[config.mk]
export PLATFORM = ihp-sg13g2
export DESIGN_NAME = regfile_wb_arbiter
export DESIGN_NICKNAME = d
export VERILOG_FILES = /design/src/rtl/regfile_wb_arbiter.sv
export SDC_FILE = /design/constraint.sdc
export NUM_CORES = 1
export LEC_CHECK = 0
export BUFFER_PORTS_ARGS = -buffer_cell sg13g2_buf_2
export CORE_UTILIZATION = 48
export CTS_BUF_LIST = sg13g2_buf_4 sg13g2_buf_8
export DETAILED_ROUTE_END_ITERATION = 10
export PLACE_DENSITY_LB_ADDON = 0.25
export SYNTH_ARGS = -nofsm -noshare
export SYNTH_HDL_FRONTEND = slang
export SYNTH_SLANG_ARGS = --single-unit
[constraint.sdc]
create_clock -name Clk -period 1 [get_ports Clk]
set_clock_uncertainty 0.15 [all_clocks]
set_input_delay 0.05 -clock Clk [delete_from_list [all_inputs] [get_ports Clk]]
set_output_delay 0.05 -clock Clk [all_outputs]
set_load 0.05 [all_outputs]
[src/rtl/regfile_wb_arbiter.sv]
// Writeback arbiter and pending-write scoreboard for the LC-3 8x16 register file.
// Optional build macro: WB_ARB_FIXED_PRIO_EN (fixed priority, A wins ties).
module regfile_wb_arbiter #(
  parameter int NREG = 8,
  parameter int DW   = 16
) (
  input  logic                    Clk,
  input  logic                    reset,
  input  logic                    a_valid,
  output logic                    a_ready,
  input  logic [$clog2(NREG)-1:0] a_dr,
  input  logic [DW-1:0]           a_data,
  input  logic                    b_valid,
  output logic                    b_ready,
  input  logic [$clog2(NREG)-1:0] b_dr,
  input  logic [DW-1:0]           b_data,
  input  logic                    hold,
  input  logic                    rsv_valid,
  input  logic [$clog2(NREG)-1:0] rsv_dr,
  output logic                    LD_REG,
  output logic [$clog2(NREG)-1:0] wr_dr,
  output logic [DW-1:0]           BUS_Val,
  output logic [NREG-1:0]         pending
);

  logic            grant_a;
  logic            grant_b;
  logic [NREG-1:0] pend_next;

`ifdef WB_ARB_FIXED_PRIO_EN
  always_comb begin
    a_ready = !reset && !hold && a_valid;
    b_ready = !reset && !hold && b_valid && !a_valid;
  end
`else
  typedef enum logic {GRANT_A, GRANT_B} grant_t;
  grant_t last_grant;

  // On a tie the requester that did not win most recently gets the port.
  always_comb begin
    a_ready = !reset && !hold && a_valid && (!b_valid || last_grant == GRANT_B);
    b_ready = !reset && !hold && b_valid && (!a_valid || last_grant == GRANT_A);
  end

  always_ff @(posedge Clk or posedge reset) begin
    if (reset)
      last_grant <= GRANT_B;
    else if (grant_a)
      last_grant <= GRANT_A;
    else if (grant_b)
      last_grant <= GRANT_B;
  end
`endif

  assign grant_a = a_valid && a_ready;
  assign grant_b = b_valid && b_ready;

  // Clear applies first so a same-index reservation survives the write.
  always_comb begin
    pend_next = pending;
    if (LD_REG)
      pend_next[wr_dr] = 1'b0;
    if (rsv_valid)
      pend_next[rsv_dr] = 1'b1;
  end

  always_ff @(posedge Clk or posedge reset) begin
    if (reset) begin
      LD_REG  <= 1'b0;
      wr_dr   <= '0;
      BUS_Val <= '0;
      pending <= '0;
    end else begin
      LD_REG  <= grant_a || grant_b;
      pending <= pend_next;
      if (grant_a) begin
        wr_dr   <= a_dr;
        BUS_Val <= a_data;
      end else if (grant_b) begin
        wr_dr   <= b_dr;
        BUS_Val <= b_data;
      end
    end
  end

endmodule

==> out/qor.yml, run 1 <==
synth:
  synth_seq_cells: 29
  synth-simple-area-share_pct: 11.39
  muxShareOfSynthArea_pct: 0
  synth_xor_area_share_pct: 0
  synthesis.nets: 200
  syn_area_um2: 2596
  synth_top_area_share_pct: 54.73
  ys.flop_type: "dfrbpq_1"
  synth_comb_area_leader: "compound AO/OA/AOI/OAI gates"
  synthTopCellsByCount: "29 x dfrbpq_1, 29 x nand2_1, 22 x inv_1"
  synth-compound-area-share_pct: 24.51
  yosysSeqAreaShare_pct: 54.73
  syn_avg_cell_area_um2: 16.97
  ys_warn_count: 1
  yosysTopAreaCell: "dfrbpq_1"
  ys_top_cells_by_area: "dfrbpq_1 55%, a21oi_2 11%, nand2_1 8.1%"
  synthCells: 153
  ys_types: 17
global_routing:
  grt_pass1_wl_mm: 11.38
  antenna_found_initial: 0
  first_global_vias: 1660
  grt_overflow: 0
  grt_max_degree: 9
  grt_usage_pct: 8.867
final_layout:
  fin_nets: 344
  finish.utilization_pct: 82.24
  area_growth_pct: 65.97
  diodes: 0
  fillCellCount: 200
  drive_gt1_share_pct: 41.28
power_and_ir_drop:
  clockPowerShare_pct: 18.1
  leakagePower_nw: 103.7
  powerDensity_nw_per_um2: 810.3
  p_switching_w: 0.0009933
  irDropWorstVdd_v: 0.01186
  comb_power_share_pct: 28.2
  sw_frac_of_total_pct: 28.45
  seq_power_share_pct: 53.6
  intPower_w: 0.002498
clock_tree:
  cts_tree: "done"
  cts_made_buffers: 9
  numClockSinks: 29
  path_clk_slew_ps: 40
  clock_latency_ps: 220
  ctsLongestPathBuffers: 2
  h-tree-depth: 3
  cts_root_buf: "buf_4"
die:
  die_h_um: 108.5
  die_x_um: 108.5
  dieArea_um2: 11780
  std_cell_rows: 19
  io_pins: 77
  n_tap_cell: 0
  start_util_pct: 49.55
  core_area_um2: 5240
routing:
  wl_per_cell_um: 25.22
  routed_wl_mm: 7.517
  num_vias: 1635
  ant_nets: 0
  drc: 0
  first_iter_violations: 116
  viasPerCell: 5.487
  first_pass_iters: 5
critical_path:
  path_class: "reg2reg"
  endpoint_kind: "flip-flop"
  path_max_fanout: 8
  arrival_ps: 930
  cp-start-kind: "flip-flop"
  critical_path_required_ps: 930
timing:
  rsz0062_at_grt: "yes"
  slew_headroom_pct: 90.98
  max_clock_freq_ghz: 1.002
  hold_slack_ps: 44.70
  worstMarginPinSlew_ps: 226.1
  final-setup-viol-count: 0
  slew_viol_final: 0
  hold_viol_final: 0
  timing.final.crit_share_pct: 99.79
  fanout_violations: 0
  min_period_ps: 997.9
job:
  maxCapViolCount: 0
place:
  numPortBuffers: 76
  dp.final_hpwl_mm: 4.968
  place.gp.congestion: 0.5298
worst_hold_path:
  holdCritPathClass: "in2reg"
outcome:
  status: "finished clean"
[critical path, cell delays in order, from the launching register on]
cell and delay (ps):
dfrbpq_2 190, nand2_2 30, nand3_1 100, inv_2 110
buf_8 120, a21oi_2 50, a22oi_1 90
[final cells by class]
cell class	count	area [um^2]	share of cell area, %
Sequential cell	29	1422	33.01
Clock inverter	3	16.33	0.3789
Timing Repair Buffer	141	1677	38.91
Multi-Input combinational cell	93	936.2	21.73
Inverter	23	127.0	2.947
Clock buffer	9	130.6	3.032
[metrics by stage]
stage	std cells	setup slack (ps)	power (W)	TNS, ps	area [um^2]
floorplan	153	91.59	0.002428	0	2596
global placement	238	47.32	0.002720	0	3368
detailed placement	238	3.078	0.002742	0	3368
CTS	296	-15.33	0.003484	-65.97	4253
global route	298	-69.90	0.003633	-691.0	4309
finish	298	2.144	0.003492	0	4309
[power by group through the flow]
stage	sequential (W)	clock, W	combinational (W)
after floorplan	0.00222	0	0.000211
after global placement	0.00187	0	0.000846
after detailed placement	0.00188	0	0.000860
after CTS	0.00187	0.000645	0.000969
after global routing	0.00189	0.000696	0.00105
final	0.00187	0.000633	0.000986
[timing repair]
action                                 4_1_cts  5_1_grt
gates resized for setup                      1        8
setup buffers                                2        2
setup endpoints to repair                    7       21
hold buffers                                44        0
pin swaps                                    0       15
endpoints found under the hold margin       29        0
[flip-flops by register name, summed over array words and instances (netlist names)]
| name | flops |
|---|---|
| BUS_Val | 16 |
| LD_REG | 1 |
| last_grant | 1 |
| pending | 8 |
| wr_dr | 3 |
[cells by family (layout without fill, tap and decap cells)]
group	after synthesis	count (layout)
compound gates	55	55
buf+inv	31	176
flops	29	29
simple gates	38	38
[cell usage in the layout (no fill, tap or decap)]
cell / n
o21ai_1: 17
dlygate4sd3_1: 44
or2_1: 1
dfrbpq_2: 1
buf_1: 6
nor2_1: 1
buf_4: 12
a21oi_2: 19
inv_2: 1
dfrbpq_1: 28
buf_8: 5
nand2b_1: 4
nor2_2: 1
a22oi_1: 19
nand3_1: 1
and3_1: 1
inv_1: 25
nand2_2: 1
nand2_1: 28
buf_2: 83
[final timing paths]
kind | from | cells past startpoint | endpoint | slack, ps
max in group asynchronous | reset | 4 | pending[7]$_DFF_PP0_ | 60
worst max-delay path | last_grant$_DFFE_PP1P_ | 6 | BUS_Val[7]$_DFFE_PP0P_ | 2
min in group asynchronous | reset | 3 | LD_REG$_DFF_PP0_ | 340
worst max register to register | last_grant$_DFFE_PP1P_ | 6 | BUS_Val[7]$_DFFE_PP0P_ | 2
worst min register to register | pending[6]$_DFF_PP0_ | 2 | pending[6]$_DFF_PP0_ | 140
worst min-delay path | a_valid | 4 | last_grant$_DFFE_PP1P_ | 40
[routing by layer]
layer / track usage, % / routed length, um
Metal3: 12.26 / 2925
Metal5: 0 / 24
Metal2: 24.72 / 4292
Metal4: 0.2846 / 275
Note: power is estimated with default switching activity, not from simulation.
==> run 2, diff against run 1 <==
CAP_MARGIN = 20   (was default)
CORE_UTILIZATION = 44   (was 48)
clock period = 0.8 ns   (was 1 ns; I/O delays follow)
==> out/qor.yml, run 2 (synthesis results as in run 1) <==
routing:
  routed_wl_mm: 7.531  # was 7.517 mm
  drc: 0  # unchanged
  viasPerCell: 5.337  # was 5.487
  num_vias: 1665  # was 1635
  ant_nets: 0  # unchanged
  wl_per_cell_um: 24.14  # was 25.22 um
  first_pass_iters: 4  # was 5
  first_iter_violations: 99  # was 116
die:
  die_h_um: 111.8  # was 108.5 um
  die_x_um: 111.8  # was 108.5 um
  io_pins: 77  # unchanged
  start_util_pct: 47.37  # was 49.55%
  dieArea_um2: 12500  # was 11780 um^2
  core_area_um2: 5481  # was 5240 um^2
  std_cell_rows: 19  # unchanged
  n_tap_cell: 0  # unchanged
final_layout:
  fin_nets: 354  # was 344
  fin_area_um2: 4520  # was 4309 um^2
  final_cell_mix: "74 x buf_2, 42 x dlygate4sd3_1, 25 x dfrbpq_1, 24 x inv_1, 22 x nand2_1"  # was 83 x buf_2, 44 x dlygate4sd3_1, 28 x dfrbpq_1, 28 x nand2_1, 25 x inv_1
  top_regs: "BUS_Val x16, pending x8, wr_dr x3"  # unchanged
  drive_gt1_share_pct: 44.55  # was 41.28%
  final_common_cell: "buf_2"  # unchanged
  regMostFlops: "BUS_Val"  # unchanged
  diodes: 0  # unchanged
  area_growth_pct: 74.07  # was 65.97%
  finish.utilization_pct: 82.46  # was 82.24%
  largest_register_ffs: 16  # unchanged
timing:
  worstMarginPinSlew_ps: 135.5  # was 226.1 ps
  final-setup-viol-count: 22  # was 0
  rsz0062_at_grt: "yes"  # unchanged
  max_clock_freq_ghz: 1.011  # was 1.002 GHz
  fanout_violations: 0  # unchanged
  slew_viol_final: 0  # unchanged
  worst_slack_ps: -189.1  # was 2.144 ps
  min_period_ps: 989.1  # was 997.9 ps
  hold_slack_ps: 67.47  # was 44.70 ps
  hold_viol_final: 0  # unchanged
  slew_headroom_pct: 94.60  # was 90.98%
  timing.final.crit_share_pct: 123.6  # was 99.79%
critical_path:
  cp.buffers_inverters: 2  # unchanged
  slowest_stage: "dfrbpq_1"  # was dfrbpq_2
  critical_path_required_ps: 730  # was 930 ps
  cp_cell_sequence: "nand2_1, nand3_1, inv_2, buf_8, a21oi_2, a22oi_1"  # was nand2_2, nand3_1, inv_2, buf_8, a21oi_2, a22oi_1
  critPathTopFamily: "buffers and inverters"  # unchanged
  path_class: "reg2reg"  # unchanged
  critPathMaxStageDelay_ps: 180  # was 190 ps
  cp-start-kind: "flip-flop"  # unchanged
  path_max_fanout: 8  # unchanged
  arrival_ps: 920  # was 930 ps
  endpoint_kind: "flip-flop"  # unchanged
global_routing:
  grtUsagemetal4_pct: 0  # was 0.2846%
  metal2_usage_pct: 24.05  # was 24.72%
  grt_max_degree: 9  # unchanged
  antenna_found_initial: 0  # unchanged
  first_global_vias: 1726  # was 1660
  top_usage_layer: "Metal2"  # unchanged
  metal3_usage_pct: 11.82  # was 12.26%
  grt_usage_pct: 8.577  # was 8.867%
  grt_pass1_wl_mm: 11.48  # was 11.38 mm
  grt_overflow: 0  # unchanged
clock_tree:
  cts_root_buf: "buf_4"  # unchanged
  cts_tree: "done"  # unchanged
  path_clk_slew_ps: 40  # about the same
  ctsLongestPathBuffers: 2  # unchanged
  clock_latency_ps: 220  # about the same
  h-tree-depth: 3  # unchanged
  numClockSinks: 29  # unchanged
  cts_made_buffers: 9  # unchanged
worst_hold_path:
  holdCritPathClass: "in2reg"  # unchanged
power_and_ir_drop:
  leakagePower_nw: 111.4  # was 103.7 nW
  irDropWorstVdd_v: 0.007417  # was 0.01186 V
  intPower_w: 0.003194  # was 0.002498 W
  clockPowerShare_pct: 18.4  # was 18.1%
  sw_frac_of_total_pct: 28.59  # was 28.45%
  p_switching_w: 0.001279  # was 0.0009933 W
  powerDensity_nw_per_um2: 989.7  # was 810.3 nW/um^2
  comb_power_share_pct: 29.0  # was 28.2%
  seq_power_share_pct: 52.6  # was 53.6%
place:
  dp.final_hpwl_mm: 4.990  # was 4.968 mm
  place.gp.congestion: 0.5440  # was 0.5298
  numPortBuffers: 76  # unchanged
  place_ws_ps: -284.8  # was 3.078 ps
  dpl_cell_area_um2: 3496  # was 3368 um^2
outcome:
  status: "complete, but fails checks"  # was finished clean
  violations: "negative setup slack"
job:
  maxCapViolCount: 0  # unchanged
## run 2: routing by layer
metal	vias to the layer above	wire length, um
Metal5	-	0
Metal4	0	138
Metal3	37	2998
Metal2	777	4395
Metal1	851	-
## run 2: tightest hold or removal path: stages
cell and delay (ps):
buf_2 70, and3_1 110, buf_1 70, o21ai_1 70
## run 2: metrics by stage
step                instances  TNS, ps  total power (W)
floorplan                 153    -1380         0.003050
finish                    312    -3336         0.004473
CTS                       311    -3302         0.004435
global placement          247    -2208         0.003442
detailed placement        248    -3840         0.003457
global route              312    -4725         0.004660
## run 2: layout make-up
cell class,count,area [um^2]
Sequential cell,29,1428
Timing Repair Buffer,151,1823
Clock inverter,7,38.10
Fill cell,195,961.6
Clock buffer,9,130.6
Inverter,23,136.1
Multi-Input combinational cell,93,963.4
## run 2: final timing paths
check / slack, ps / to / startpoint / cells past startpoint
min in group asynchronous: 140 / BUS_Val[4]$_DFFE_PP0P_ / reset / 4
worst min register to register: 150 / pending[4]$_DFF_PP0_ / pending[4]$_DFF_PP0_ / 2
worst min-delay path: 70 / last_grant$_DFFE_PP1P_ / b_valid / 4
worst max-delay path: -190 / BUS_Val[13]$_DFFE_PP0P_ / last_grant$_DFFE_PP1P_ / 6
max in group asynchronous: 320 / BUS_Val[10]$_DFFE_PP0P_ / reset / 4
worst max register to register: -190 / BUS_Val[13]$_DFFE_PP0P_ / last_grant$_DFFE_PP1P_ / 6
## run 2: power groups by stage
| stage | combinational (W) | clock, W | sequential, W |
|---|---|---|---|
| floorplan | 0.000269 | 0 | 0.00278 |
| global placement | 0.00109 | 0 | 0.00236 |
| detailed placement | 0.00109 | 0 | 0.00236 |
| CTS | 0.00125 | 0.000836 | 0.00235 |
| global route | 0.00138 | 0.000901 | 0.00238 |
| finish | 0.00130 | 0.000821 | 0.00235 |
## run 2: timing repair
| item | CTS | global route |
|---|---|---|
| setup endpoints to repair | 23 | 32 |
| hold buffers | 42 | 1 |
| pin swaps | 4 | 5 |
| setup buffers | 5 | 1 |
| resized for setup | 11 | 16 |
| endpoints found under the hold margin | 27 | 8 |
==> run 3, diff against run 2 <==
CORE_UTILIZATION = 48   (was 44)
PLACE_DENSITY = 0.91   (was default)
PLACE_DENSITY_LB_ADDON = default   (was 0.25)
RECOVER_POWER = 100   (was default)
clock period = 1.03 ns   (was 0.8 ns; I/O delays follow)
==> out/qor.yml, run 3 (synthesis results as in run 1) <==
power_and_ir_drop:
  comb_power_share_pct: 27.8  # was 29.0%
  clockPowerShare_pct: 18.6  # was 18.4%
  seq_power_share_pct: 53.6  # was 52.6%
  intPower_w: 0.002387  # was 0.003194 W
  leakagePower_nw: 103.3  # was 111.4 nW
  powerDensity_nw_per_um2: 779.9  # was 989.7 nW/um^2
  p_switching_w: 0.001006  # was 0.001279 W
  sw_frac_of_total_pct: 29.64  # was 28.59%
  irDropWorstVdd_v: 0.004507  # was 0.007417 V
routing:
  wl_per_cell_um: 26.57  # was 24.14 um
  drc: 0  # unchanged
  ant_nets: 0  # unchanged
  routed_wl_mm: 8.104  # was 7.531 mm
  first_pass_iters: 4  # unchanged
  viasPerCell: 5.682  # was 5.337
  num_vias: 1733  # was 1665
  first_iter_violations: 114  # was 99
critical_path:
  critical_path_required_ps: 960  # was 730 ps
  ff2ff_path_depth: 7  # was 6
  rrSetupSlack_ps: -60  # was -190 ps
  path_max_fanout: 6  # was 8
  arrival_ps: 1010  # was 920 ps
  endpoint_kind: "flip-flop"  # unchanged
  cp-start-kind: "flip-flop"  # unchanged
  path_class: "reg2reg"  # unchanged
final_layout:
  final_cell_mix: "53 x buf_2, 43 x dlygate4sd3_1, 43 x buf_1, 29 x dfrbpq_1, 29 x nand2_1"  # was 74 x buf_2, 42 x dlygate4sd3_1, 25 x dfrbpq_1, 24 x inv_1, 22 x nand2_1
  fin_nets: 351  # was 354
  regMostFlops: "BUS_Val"  # unchanged
  fin_area_um2: 4351  # was 4520 um^2
  largest_register_ffs: 16  # unchanged
  diodes: 0  # unchanged
  drive_gt1_share_pct: 30.16  # was 44.55%
  area_growth_pct: 67.58  # was 74.07%
  final_common_cell: "buf_2"  # unchanged
  top_regs: "BUS_Val x16, pending x8, wr_dr x3"  # unchanged
  finalNonFillerCells: 305  # was 312
timing:
  worst_slack_ps: -56.81  # was -189.1 ps
  worstMarginPinSlew_ps: 253.9  # was 135.5 ps
  timing.final.crit_share_pct: 105.5  # was 123.6%
  slew_headroom_pct: 89.87  # was 94.60%
  min_period_ps: 1087  # was 989.1 ps
  max_clock_freq_ghz: 0.9201  # was 1.011 GHz
  rsz0062_at_grt: "yes"  # unchanged
  slew_viol_final: 0  # unchanged
  setup_tns_ps: -62.87  # was -3336 ps
  hold_viol_final: 1  # was 0
  hold_slack_ps: -1.581  # was 67.47 ps
  fanout_violations: 0  # unchanged
  final-setup-viol-count: 2  # was 22
die:
  start_util_pct: 49.55  # was 47.37%
  n_tap_cell: 0  # unchanged
  die_h_um: 108.5  # was 111.8 um
  io_pins: 77  # unchanged
  dieArea_um2: 11780  # was 12500 um^2
  std_cell_rows: 19  # unchanged
  die_x_um: 108.5  # was 111.8 um
  core_area_um2: 5240  # was 5481 um^2
outcome:
  status: "complete, but fails checks"  # unchanged
  violations: "negative hold slack, negative setup slack"  # was negative setup slack
clock_tree:
  cts_root_buf: "buf_4"  # unchanged
  h-tree-depth: 3  # unchanged
  numClockSinks: 29  # unchanged
  clock_latency_ps: 220  # about the same
  ctsLongestPathBuffers: 2  # unchanged
  path_clk_slew_ps: 40  # about the same
  cts_made_buffers: 9  # unchanged
  cts_tree: "done"  # unchanged
place:
  dp_cells: 241  # was 248
  dpl_cell_area_um2: 3446  # was 3496 um^2
  dp.final_hpwl_mm: 5.161  # was 4.990 mm
  place.gp.congestion: 0.5322  # was 0.5440
  numPortBuffers: 76  # unchanged
global_routing:
  grt_overflow: 0  # unchanged
  grt_pass1_wl_mm: 11.96  # was 11.48 mm
  grt_usage_pct: 9.230  # was 8.577%
  first_global_vias: 1714  # was 1726
  antenna_found_initial: 0  # unchanged
  grt_max_degree: 9  # unchanged
worst_hold_path:
  hold_depth: 4  # unchanged
  holdCritPathClass: "in2reg"  # unchanged
job:
  maxCapViolCount: 0  # unchanged
run 3: changes by cell type in the layout (fill, tap and decap cells not counted), sizes merged:
cell and change:
buf -4, inv -4, dlygate4sd3 +1
run 3: cell type report:
type / count / area, um^2
Clock buffer: 9 / 130.6
Clock inverter: 3 / 16.33
Sequential cell: 29 / 1421
Fill cell: 192 / 889.1
Inverter: 23 / 127.0
Timing Repair Buffer: 148 / 1724
Multi-Input combinational cell: 93 / 932.6
run 3: metrics by stage:
step | utilization (%) | power (W) | setup slack, ps
global placement | 65.75 | 0.002656 | 60.17
floorplan | - | 0.002358 | 120.1
finish | 83.03 | 0.003393 | -56.81
detailed placement | 65.75 | 0.002682 | 31.79
CTS | 82.69 | 0.003393 | 3.323
global route | 83.03 | 0.003508 | -95.71
run 3: worst paths after layout:
check	from	to
worst max-delay path	last_grant$_DFFE_PP1P_	BUS_Val[3]$_DFFE_PP0P_
worst min-delay path	hold	last_grant$_DFFE_PP1P_
worst max register to register	last_grant$_DFFE_PP1P_	BUS_Val[3]$_DFFE_PP0P_
worst min register to register	pending[7]$_DFF_PP0_	pending[7]$_DFF_PP0_
max in group asynchronous	reset	pending[5]$_DFF_PP0_
min in group asynchronous	reset	BUS_Val[14]$_DFFE_PP0P_
run 3: worst max-delay path: stages (launching register included):
cell and delay, ps:
dfrbpq_1 180, nand2_1 40, nand3_1 110, inv_2 90, buf_8 100, buf_2 100, a21oi_2 70, a22oi_1 100
run 3: power groups by stage:
stage	logic [W]	registers, W	clock network [W]
finish	0.000944	0.00182	0.000632
global route	0.000998	0.00183	0.000678
global placement	0.000835	0.00182	0
detailed placement	0.000855	0.00183	0
floorplan	0.000204	0.00215	0
CTS	0.000960	0.00181	0.000618
run 3: repair_timing:
action / 4_1_cts / 5_1_grt
pin swaps: 0 / 4
endpoints found under the hold margin: 28 / 0
resized for setup: 4 / 3
endpoints found under the setup margin: 2 / 11
setup buffers: 2 / 7
hold buffers: 43 / 0
run 3: metal layers:
metal | vias up | routed length (um) | track usage [%]
Metal5 | - | 0 | 0
Metal4 | 0 | 521 | 0.7724
Metal3 | 104 | 3083 | 12.32
Metal2 | 790 | 4499 | 25.85
Metal1 | 839 | - | -
